$ cat config.mk
export PLATFORM = ihp-sg13g2
export DESIGN_NAME = seq_cpu_core
export DESIGN_NICKNAME = d
export VERILOG_FILES = /design/src/rtl/seq_cpu_pkg.sv /design/src/rtl/cpu_regfile.sv /design/src/rtl/seq_cpu_core.sv
export SDC_FILE = /design/constraint.sdc
export NUM_CORES = 1
export LEC_CHECK = 0
export BUFFER_PORTS_ARGS = -buffer_cell sg13g2_buf_4
export CAP_MARGIN = 20
export CELL_PAD_IN_SITES_DETAIL_PLACEMENT = 1
export CELL_PAD_IN_SITES_GLOBAL_PLACEMENT = 2
export CORE_MARGIN = 24
export CORE_UTILIZATION = 23
export DETAILED_ROUTE_END_ITERATION = 8
export HOLD_SLACK_MARGIN = 0.03
export PLACE_DENSITY = 0.51
export SLEW_MARGIN = 20
export SYNTH_ARGS = -nofsm -noshare
export SYNTH_HDL_FRONTEND = slang
export SYNTH_HIERARCHICAL = 1
export SYNTH_SLANG_ARGS = --single-unit
export TNS_END_PERCENT = 50
$ cat constraint.sdc
create_clock -name clk -period 3.4 [get_ports clk]
set_input_delay 0.51 -clock clk [delete_from_list [all_inputs] [get_ports clk]]
set_output_delay 0.51 -clock clk [all_outputs]
set_load 0.01 [all_outputs]
$ cat src/rtl/seq_cpu_pkg.sv
// seq_cpu_pkg: opcodes, FSM states and the width-generic ALU
// shared by the multi-cycle datapath core.
package seq_cpu_pkg;

  localparam int MAXW = 64;

  typedef enum logic [2:0] {
    OP_ADD, OP_SUB, OP_AND, OP_OR,
    OP_XOR, OP_NOT, OP_SHL, OP_SHR
  } op_e;

  typedef enum logic [1:0] {
    IDLE, EXEC, WB
  } state_e;

  // Returns {carry, result}; operands must be zero-extended from w bits.
  function automatic logic [MAXW:0] alu_eval(
    input op_e              op,
    input logic [MAXW-1:0]  a,
    input logic [MAXW-1:0]  b,
    input int               w
  );
    logic [MAXW:0] ea;
    logic [MAXW:0] eb;
    logic [MAXW:0] s;
    logic [MAXW:0] m;
    logic          c;
    ea = {1'b0, a};
    eb = {1'b0, b};
    m  = {1'b0, {MAXW{1'b1}}} >> (MAXW - w);
    c  = 1'b0;
    s  = '0;
    unique case (op)
      OP_ADD: begin
        s = ea + eb;
        c = s[w];
      end
      OP_SUB: begin
        s = ea - eb;
        c = (a < b);
      end
      OP_AND: s = ea & eb;
      OP_OR:  s = ea | eb;
      OP_XOR: s = ea ^ eb;
      OP_NOT: s = ~ea;
      OP_SHL: begin
        s = ea << 1;
        c = a[w-1];
      end
      OP_SHR: begin
        s = ea >> 1;
        c = a[0];
      end
    endcase
    s = s & m;
    return {c, s[MAXW-1:0]};
  endfunction

endpackage

$ cat src/rtl/cpu_regfile.sv
// cpu_regfile: NREGS x WIDTH register file, two async read
// ports, one sync write port, synchronous active-low clear.
module cpu_regfile
  import seq_cpu_pkg::*;
#(
  parameter  int WIDTH = 8,
  parameter  int NREGS = 4,
  localparam int AW    = $clog2(NREGS)
) (
  input  logic             clk,
  input  logic             rst_n,
  input  logic [AW-1:0]    addr_a,
  input  logic [AW-1:0]    addr_b,
  output logic [WIDTH-1:0] data_a,
  output logic [WIDTH-1:0] data_b,
  input  logic             wr_en,
  input  logic [AW-1:0]    wr_addr,
  input  logic [WIDTH-1:0] wr_data
);

  logic [WIDTH-1:0] mem [NREGS];

  assign data_a = mem[addr_a];
  assign data_b = mem[addr_b];

  always_ff @(posedge clk) begin
    if (!rst_n) begin
      for (int i = 0; i < NREGS; i++) begin
        mem[i] <= '0;
      end
    end else if (wr_en) begin
      mem[wr_addr] <= wr_data;
    end
  end

endmodule

$ cat src/rtl/seq_cpu_core.sv
// seq_cpu_core: multi-cycle IDLE/EXEC/WB datapath core with
// register file, eight-op ALU and zero/carry flags.
module seq_cpu_core
  import seq_cpu_pkg::*;
#(
  parameter  int WIDTH   = 8,
  parameter  int NREGS   = 4,
  localparam int AW      = $clog2(NREGS),
  localparam int INSTR_W = 4 + 2 * AW + WIDTH
) (
  input  logic               clk,
  input  logic               rst_n,
  input  logic [INSTR_W-1:0] instr,
  input  logic               instr_valid,
  output logic               instr_ready,
  output logic [WIDTH-1:0]   result,
  output logic               result_valid,
  output logic               flag_z,
  output logic               flag_c,
  output logic               busy
);

  state_e           state;
  op_e              op_q;
  logic             imm_q;
  logic [AW-1:0]    rd_q;
  logic [AW-1:0]    ra_q;
  logic [WIDTH-1:0] b_q;
  logic [WIDTH-1:0] alu_res;
  logic             alu_c;

  logic [WIDTH-1:0] data_a;
  logic [WIDTH-1:0] data_b;
  logic [WIDTH-1:0] opnd_b;
  logic [MAXW:0]    alu_out;
  logic             unused_alu;

  assign instr_ready = rst_n && (state == IDLE);
  assign busy        = (state != IDLE);

  // Register mode uses only the low AW bits of b as index.
  assign opnd_b  = imm_q ? b_q : data_b;
  assign alu_out = alu_eval(op_q, MAXW'(data_a),
                            MAXW'(opnd_b), WIDTH);
  assign unused_alu = ^alu_out[MAXW-1:WIDTH];

  cpu_regfile #(
    .WIDTH (WIDTH),
    .NREGS (NREGS)
  ) u_regfile (
    .clk     (clk),
    .rst_n   (rst_n),
    .addr_a  (ra_q),
    .addr_b  (b_q[AW-1:0]),
    .data_a  (data_a),
    .data_b  (data_b),
    .wr_en   (state == WB),
    .wr_addr (rd_q),
    .wr_data (alu_res)
  );

  always_ff @(posedge clk) begin
    if (!rst_n) begin
      state        <= IDLE;
      op_q         <= OP_ADD;
      imm_q        <= 1'b0;
      rd_q         <= '0;
      ra_q         <= '0;
      b_q          <= '0;
      alu_res      <= '0;
      alu_c        <= 1'b0;
      result       <= '0;
      result_valid <= 1'b0;
      flag_z       <= 1'b0;
      flag_c       <= 1'b0;
    end else begin
      result_valid <= 1'b0;
      unique case (state)
        IDLE: begin
          if (instr_valid) begin
            op_q  <= op_e'(instr[INSTR_W-1 -: 3]);
            imm_q <= instr[INSTR_W-4];
            rd_q  <= instr[WIDTH+2*AW-1 -: AW];
            ra_q  <= instr[WIDTH+AW-1 -: AW];
            b_q   <= instr[WIDTH-1:0];
            state <= EXEC;
          end
        end
        EXEC: begin
          alu_res <= alu_out[WIDTH-1:0];
          alu_c   <= alu_out[MAXW];
          state   <= WB;
        end
        WB: begin
          result       <= alu_res;
          flag_z       <= (alu_res == '0);
          flag_c       <= alu_c;
          result_valid <= 1'b1;
          state        <= IDLE;
        end
        default: state <= IDLE;
      endcase
    end
  end

endmodule
==> impl_metrics.json, run 1 <==
{
  "crit_type": "register to register",
  "rows": 50,
  "reg2reg_from": "b_q[0]",
  "yosysTopAreaCell": "dfrbpq_1",
  "critPathMaxFanout": 7,
  "drv_fanout": 1,
  "place_congestion": 0.462,
  "hold_path_class": "register to register",
  "cp.required_ns": 3.56,
  "diodes": 0,
  "cts_buffers": 17,
  "p_total_mw": 2.35,
  "yosys.area.top_type_share": 0.406,
  "fmax_mhz": 424,
  "violations": "max-fanout violations",
  "fin_crit_sh": 0.693,
  "dieArea_um2": 57500,
  "cts_tree": "done",
  "post_cts_resized": 0,
  "grt_pass1_vias": 4565,
  "path_cells": "buf_1 > mux4_1 > mux2_2 > a22oi_1 > nand3_1 > a221oi_1 > o21ai_1 > a22oi_1 > mux2_1 > o21ai_1",
  "clkTransAtPathRegs_ns": 0.03,
  "slew_headroom": 0.852,
  "yosysWarnings": 4,
  "ctsLongestPathBuffers": 2,
  "io_pins": 32,
  "rr_worst_depth": 10,
  "synthFlopType": "dfrbpq_1",
  "synthTopCellsByCount": "nand2_1, dfrbpq_1, o21ai_1, nand3_1, a21oi_1",
  "synthTopCellsByArea": "dfrbpq_1, mux4_1, o21ai_1",
  "worst_path_max_delay_cell": "dfrbpq_1",
  "wl_um": 21400,
  "synth-seq-cells": 70,
  "skew_ns": 0.0128,
  "worstSetupStartpointType": "register",
  "drtPass1Iterations": 4,
  "arrival_ns": 2.52,
  "antenna_found_initial": 0,
  "rsz0062_at_grt": "false",
  "hold_viol": 0,
  "htree_levels": 4,
  "cts_root_buf": "buf_8",
  "leakage_nw": 1620,
  "ir_drop_uv": 3850,
  "routed_via_density": 6.13,
  "endpoint_kind": "register",
  "max_stage_delay_ns": 0.32,
  "clkSinkCount": 70,
  "postCtsSetupRepairBufs": 0,
  "tightest_slew_ns": 0.372,
  "wl_per_cell_um": 31.8,
  "status": "finished, violations left",
  "cellPowerDensity_nw_per_um2": 234,
  "dpl.hpwl_um": 17500,
  "grt_max_degree": 17,
  "start_util": 0.234,
  "maxCapViolCount": 0,
  "clk_latency_ns": 0.30,
  "core_area_um2": 36200,
  "startpoint": "b_q[0]",
  "areaGrowthSynthToFinish_pct": 19.1,
  "synthesis.area_um2": 8450,
  "grt_use_total": 0.0511,
  "setup-tns-final_ns": 0,
  "io_buffers": 31,
  "vias": 4130,
  "drv_slew": 0,
  "grt_pass1_wl_um": 33100,
  "holdBufCountCts": 0,
  "yosysMostFrequentCell": "nand2_1",
  "regToRegEndpoint": "alu_res[7]",
  "grt_remaining_overflow": 0,
  "worstSetupEndpoint": "alu_res[7]",
  "synth_area_per_cell_um2": 15.6,
  "finalWorstPathRequiredPeriod_ns": 2.36,
  "taps": 0,
  "holdWs_ns": 0.302,
  "drive_above_1_share": 0.0757,
  "setup_viol": 0,
  "ys_seq_area_frac": 0.406,
  "ant_nets": 0,
  "chipWidth_um": 240,
  "drtIter0Drc": 173,
  "synth_cells": 541,
  "drc": 0,
  "rrSetupSlack_ns": 1.04,
  "ys_types": 34,
  "chipHeight_um": 240,
  "nets": 685
}
==> through the flow <==
stage               worst slack, ns   util  std cells  area, µm²
finish                         1.04  0.278        674      10100
global route                  0.840  0.278        674      10100
CTS                            1.04  0.278        674      10100
detailed placement             1.06  0.256        647       9270
global placement               1.07  0.256        647       9270
floorplan                      1.60      -        609       8950
==> cells in the final DEF (no fill, tap or decap), drive strengths merged, types with 5 or more instances in the layout <==
master and n:
dfrbpq 70, and2 15, buf 93, mux4 19, tiehi 70, a22oi 8, nor2b 8, inv 35
nand3b 5, or2 5, a21oi 42, a221oi 15, nand2 72, nand2b 20, nor2 33, nor3 9
mux2 19, o21ai 59, nand3 58
==> power by group <==
part           total, mW  internal [mW]  switching (mW)
registers           1.16           1.14          0.0195
logic              0.177         0.0809          0.0955
clock network       1.02          0.712           0.303
==> critical path, delay by kind of cell (launching register included) <==
| family | cells | cell delay (ns) |
|---|---|---|
| AOI/OAI and AO/OA | 5 | 0.71 |
| and+or+nand+nor | 1 | 0.20 |
| muxes | 3 | 0.72 |
| buffers and inverters | 1 | 0.28 |
| DFF | 1 | 0.32 |
==> area by class of cell <==
type,instances,area [µm²]
Fill cell,2657,26100
Multi-Input combinational cell,406,4420
Inverter,25,136
Sequential cell,70,3430
Tie cell,70,508
Clock inverter,10,54.4
Timing Repair Buffer,76,777
Clock buffer,17,749
==> per-layer routing <==
layer,track usage,routed length [µm]
Metal5,0,0
Metal4,0.00210,426
Metal3,0.0855,9860
Metal2,0.121,11100
==> kinds of logic (layout without fill, tap and decap cells) <==
kind of cell	Yosys count	in the layout	synth area share
XOR/XNOR	7	7	0.0120
buffers and inverters	63	128	0.0700
AND/OR/NAND/NOR	234	234	0.235
AO/OA/AOI/OAI	127	127	0.149
other	2	70	0.00172
multiplexers	38	38	0.127
flip-flops	70	70	0.406
==> sequential cells by signal, indices dropped and copies added, names as in the netlist, 2 cells and up <==
signal,count
b_q,8
alu_res,8
rd_q,2
ra_q,2
u_regfile/mem,32
state,2
result,8
op_q,3
==> worst min path at each step <==
stage                   startpoint             endpoint  depth (start not counted)
2_1_floorplan                alu_c               flag_c                          2
3_3_place_gp   u_regfile/mem[3][2]  u_regfile/mem[3][2]                          2
3_5_place_dp   u_regfile/mem[2][2]  u_regfile/mem[2][2]                          2
4_1_cts        u_regfile/mem[2][2]  u_regfile/mem[2][2]                          2
5_1_grt        u_regfile/mem[2][0]  u_regfile/mem[2][0]                          2
6_report       u_regfile/mem[3][2]  u_regfile/mem[3][2]                          2
(Power assumes the default switching activity.)
==> run 2: changes to the inputs <==
PLACE_DENSITY = 0.53   (was 0.51)
clock period = 2.1 ns   (was 3.4 ns; I/O delays follow)
==> run 2 against run 1 <==
The run still ends with max-fanout violations unresolved. Routed wire length is 4.3% higher. Clock power is 64% higher. Final cell count is 1.2% higher. Design area is 0.74% higher. Flip-flop and latch count stayed put. Highest routed layer unchanged.
==> impl_metrics.json, run 2 (synthesized netlist as in run 1, its figures left out) <==
{
  "status": "finished, violations left",
  "violations": "max-fanout violations",
  "routed_via_density": 6.06,
  "grt_pass1_wl_um": 33600,
  "diodes": 0,
  "setup-tns-final_ns": 0,
  "swShare": 0.184,
  "io_buffers": 31,
  "largest_reg_flops": 32,
  "regMostFlops": "u_regfile/mem",
  "ir_drop_uv": 8930,
  "dpl.hpwl_um": 17800,
  "p_seq_frac": 0.490,
  "drive_above_1_share": 0.0836,
  "antenna_found_initial": 0,
  "maxCapViolCount": 0,
  "clkTransAtPathRegs_ns": 0.03,
  "path_cells": "mux4_1 > mux2_2 > a22oi_1 > nand3_1 > buf_1 > a22oi_1 > nor2_1 > a22oi_1 > mux2_1 > o21ai_1",
  "endpoint_kind": "register",
  "p_total_mw": 3.84,
  "grt_use_total": 0.0526,
  "ctsLongestPathBuffers": 2,
  "clkSinkCount": 70,
  "hold_viol": 0,
  "dp_cells": 654,
  "fin_util": 0.280,
  "core_area_um2": 36200,
  "drtPass1Iterations": 7,
  "nets": 693,
  "worstSetupStartpointType": "register",
  "setup_viol": 0,
  "crit_type": "register to register",
  "chipHeight_um": 240,
  "fin_cells": 682,
  "rows": 50,
  "cts_root_buf": "buf_8",
  "switchingPower_uw": 706,
  "post-place-ws_ns": 0.0898,
  "drc": 0,
  "cp.required_ns": 2.27,
  "ant_nets": 0,
  "finalWorstPathRequiredPeriod_ns": 1.92,
  "max_stage_delay_ns": 0.28,
  "crit_top_cell": "a22oi_1",
  "dieArea_um2": 57500,
  "placed_area_um2": 9320,
  "grt_remaining_overflow": 0,
  "skew_ns": 0.0153,
  "cellPowerDensity_nw_per_um2": 379,
  "holdWs_ns": 0.186,
  "drv_slew": 0,
  "vias": 4135,
  "worst_slack_ns": 0.176,
  "power_frac_clock": 0.435,
  "fin_crit_sh": 0.916,
  "layout_commonest_cell": "nand2_1",
  "cp_top_family": "multiplexers",
  "wl_um": 22300,
  "stdcell_area_um2": 10100,
  "grt_max_degree": 17,
  "cts_tree": "done",
  "internal_power_mw": 3.14,
  "arrival_ns": 2.10,
  "critPathMaxFanout": 7,
  "fmax_mhz": 520,
  "chipWidth_um": 240,
  "path_buf_inv": 1,
  "hold_path_class": "input port to register",
  "tightest_slew_ns": 0.483,
  "drtIter0Drc": 174,
  "worst_path_max_delay_cell": "mux4_1",
  "htree_levels": 4,
  "fill_cells": 2654,
  "drv_fanout": 1,
  "io_pins": 32,
  "clk_latency_ns": 0.31,
  "slew_headroom": 0.807,
  "taps": 0,
  "grt_pass1_vias": 4534,
  "place_congestion": 0.468,
  "mostFrequentLayoutCells": "nand2_1, tiehi, dfrbpq_1, o21ai_1, nand3_1",
  "start_util": 0.234,
  "wl_per_cell_um": 32.7,
  "areaGrowthSynthToFinish_pct": 20.0,
  "rsz0062_at_grt": "false",
  "cts_buffers": 17,
  "p_comb_frac": 0.075,
  "leakage_nw": 1620
}
[run 2: routing by layer]
metal | part of all wire | track usage | wire [µm]
Metal2 | 0.55 | 0.130 | 12200
Metal3 | 0.45 | 0.0854 | 9990
Metal4 | 0.0074 | 0 | 166
Metal5 | 0 | 0 | 0
[run 2: path summary, 6_finish.rpt]
check / from / endpoint / slack (ns) / cells after the start
setup / recovery: b_q[0] / alu_res[7] / 0.18 / 10
hold reg to reg: u_regfile/mem[1][2] / u_regfile/mem[1][2] / 0.30 / 2
hold / removal: instr[7] / b_q[7] / 0.19 / 3
setup reg to reg: b_q[0] / alu_res[7] / 0.18 / 10
[run 2: final cells by class]
class,instances,area [µm²],share of cell area
Inverter,25,136,0.0134
Multi-Input combinational cell,406,4430,0.436
Clock inverter,10,54.4,0.00536
Timing Repair Buffer,84,842,0.0830
Tie cell,70,508,0.0501
Clock buffer,17,749,0.0739
Sequential cell,70,3430,0.338
[run 2: worst reg2reg max path, stage by stage (launching register included)]
cell and delay [ns]:
dfrbpq_2 0.25, mux4_1 0.29, mux2_2 0.20, a22oi_1 0.18, nand3_1 0.14, buf_1 0.11, a22oi_1 0.14, nor2_1 0.09
a22oi_1 0.17, mux2_1 0.20, o21ai_1 0.04
[run 2: repair_timing]
item / CTS / global route
resized for setup: 0 / 3
hold buffers: 0 / 0
setup buffers: 0 / 1
endpoints found under the hold margin: 0 / 0
endpoints found under the setup margin: 0 / 5
[run 2: power by group through the flow]
stage | Clock (mW) | Combinational [mW] | Sequential (mW)
final | 1.67 | 0.288 | 1.88
after global routing | 1.77 | 0.319 | 1.89
after CTS | 1.71 | 0.289 | 1.88
after detailed placement | 0 | 0.288 | 1.90
after global placement | 0 | 0.287 | 1.90
after floorplan | 0 | 0.212 | 1.88
==> run 3: changes to the inputs <==
PLACE_DENSITY = 0.54   (was 0.53)
SYNTH_HIERARCHICAL = unset   (was 1)
==> run 3 against run 2 <==
The run still ends with max-fanout violations unresolved. Fmax down 3.5%. Clock power about the same. Power up 4.2%. Largest cell class unchanged. Highest routed layer is now Metal5.
==> impl_metrics.json, run 3 <==
{
  "holdBufCountCts": 0,
  "clk_latency_ns": 0.30,
  "cp.depth": 11,
  "slew_headroom": 0.840,
  "post-place-ws_ns": 0.0461,
  "drv_fanout": 1,
  "cts_root_buf": "buf_8",
  "rows": 53,
  "yosysTopAreaCell": "dfrbpq_1",
  "drtPass1Iterations": 4,
  "ys_seq_area_frac": 0.381,
  "wl_per_cell_um": 30.2,
  "ant_nets": 0,
  "cellPowerDensity_nw_per_um2": 360,
  "arrival_ns": 2.18,
  "grt_pass1_wl_um": 36800,
  "yosys.area.top_type_share": 0.381,
  "synth-seq-cells": 74,
  "max_stage_delay_ns": 0.29,
  "routed_via_density": 5.99,
  "regMostFlops": "u_regfile.mem",
  "io_buffers": 31,
  "fill_cells": 3054,
  "place_congestion": 0.455,
  "clkSinkCount": 74,
  "status": "finished, violations left",
  "placed_area_um2": 10300,
  "chipHeight_um": 251,
  "grt_pass1_vias": 5124,
  "cp.required_ns": 2.28,
  "grt_remaining_overflow": 0,
  "wl_um": 23900,
  "clkTransAtPathRegs_ns": 0.03,
  "drc": 0,
  "synth_cells": 649,
  "crit_type": "register to register",
  "synth_area_per_cell_um2": 14.7,
  "cts_tree": "done",
  "rr_worst_depth": 11,
  "synthFlopType": "dfrbpq_1",
  "holdPathStages": 3,
  "setup_viol": 0,
  "hold_path_class": "input port to register",
  "taps": 0,
  "fmax_mhz": 502,
  "drtIter0Drc": 167,
  "ir_drop_uv": 6620,
  "ys_types": 41,
  "yosysMostFrequentCell": "nand2_1",
  "vias": 4742,
  "hold_viol": 0,
  "worst_slack_ns": 0.106,
  "tightest_slew_ns": 0.401,
  "largest_reg_flops": 32,
  "diodes": 0,
  "endpoint_kind": "register",
  "grt_use_total": 0.0521,
  "setup-tns-final_ns": 0,
  "fin_crit_sh": 0.949,
  "nets": 807,
  "dpl.hpwl_um": 19700,
  "critPathMaxFanout": 8,
  "drive_above_1_share": 0.0909,
  "core_area_um2": 40700,
  "io_pins": 32,
  "synthTopCellsByCount": "nand2_1, dfrbpq_1, o21ai_1, a21oi_1, buf_1",
  "finalWorstPathRequiredPeriod_ns": 1.99,
  "synthesis.area_um2": 9510,
  "ctsLongestPathBuffers": 2,
  "antenna_found_initial": 0,
  "stdcell_area_um2": 11100,
  "maxCapViolCount": 0,
  "skew_ns": 0.00396,
  "synthTopCellsByArea": "dfrbpq_1, nand2_1, mux4_1",
  "htree_levels": 4,
  "cp_top_family": "simple AND/OR/NAND/NOR gates",
  "worstSetupStartpointType": "register",
  "grt_max_degree": 17,
  "chipWidth_um": 251,
  "violations": "max-fanout violations",
  "cts_buffers": 17,
  "drv_slew": 0,
  "path_cells": "buf_4 > mux2_1 > o21ai_1 > or3_1 > nand2b_1 > a221oi_1 > buf_2 > or4_1 > nand4_1 > a221oi_1 > or3_1",
  "leakage_nw": 1820,
  "layout_commonest_cell": "nand2_1",
  "areaGrowthSynthToFinish_pct": 17.1,
  "yosysWarnings": 1,
  "mostFrequentLayoutCells": "nand2_1, tiehi, dfrbpq_1, buf_1, o21ai_1",
  "worst_path_max_delay_cell": "a221oi_1",
  "path_buf_inv": 2,
  "dieArea_um2": 63200,
  "start_util": 0.234
}
[run 3: where the power goes]
group	switching (mW)	total, mW	internal, mW
registers	0.0407	2.00	1.96
logic	0.192	0.353	0.161
clock network	0.501	1.65	1.15
[run 3: area by class of cell]
type	count	area, µm²	share of cell area
inverter	22	123	0.0111
tie	74	537	0.0482
timing repair buffer	114	1080	0.0971
clock inverter	6	32.7	0.00293
multi-input combinational	485	4990	0.448
sequential	74	3630	0.326
clock buffer	17	749	0.0673
[run 3: kinds of logic after synthesis]
family	share of synthesized area
mux	0.0893
flops	0.381
compound gates	0.146
buf+inv	0.0952
simple gates	0.275
xor+xnor	0.0122
other cells	0.000763
[run 3: path summary, 6_finish.rpt]
path	end	slack, ns	from
min	b_q[5]	0.19	instr[5]
max reg2reg	alu_res[7]	0.11	register
min reg2reg	result[2]	0.31	result[2]
max	alu_res[7]	0.11	register
[run 3: metrics by stage]
step / total power [mW] / instances / utilization / hold WS, ns
after detailed placement: 2.37 / 762 / 0.253 / 0.301
final: 4.00 / 792 / 0.274 / 0.195
after global placement: 2.37 / 762 / 0.253 / 0.292
after global routing: 4.15 / 792 / 0.274 / 0.175
after floorplan: 2.26 / 722 / - / 0.275
after CTS: 4.04 / 785 / 0.272 / 0.172
[run 3: per-layer routing]
layer | share of wire | up-vias | GRT usage | wire (µm)
Metal5 | 0.00025 | - | 0 | 6
Metal4 | 0.0091 | 2 | 0.00111 | 218
Metal3 | 0.42 | 35 | 0.0794 | 10000
Metal2 | 0.57 | 2183 | 0.134 | 13600
Metal1 | - | 2522 | - | -
[run 3: what timing repair did]
| item | CTS | global route |
|---|---|---|
| resized for setup | 0 | 6 |
| setup endpoints to repair | 0 | 4 |
| hold endpoints to repair | 0 | 0 |
| setup buffers | 0 | 7 |
[run 3: tightest hold or removal path, stage by stage]
cell     delay, ns
buf_4         0.06
nand3_1       0.04
a21oi_1       0.05
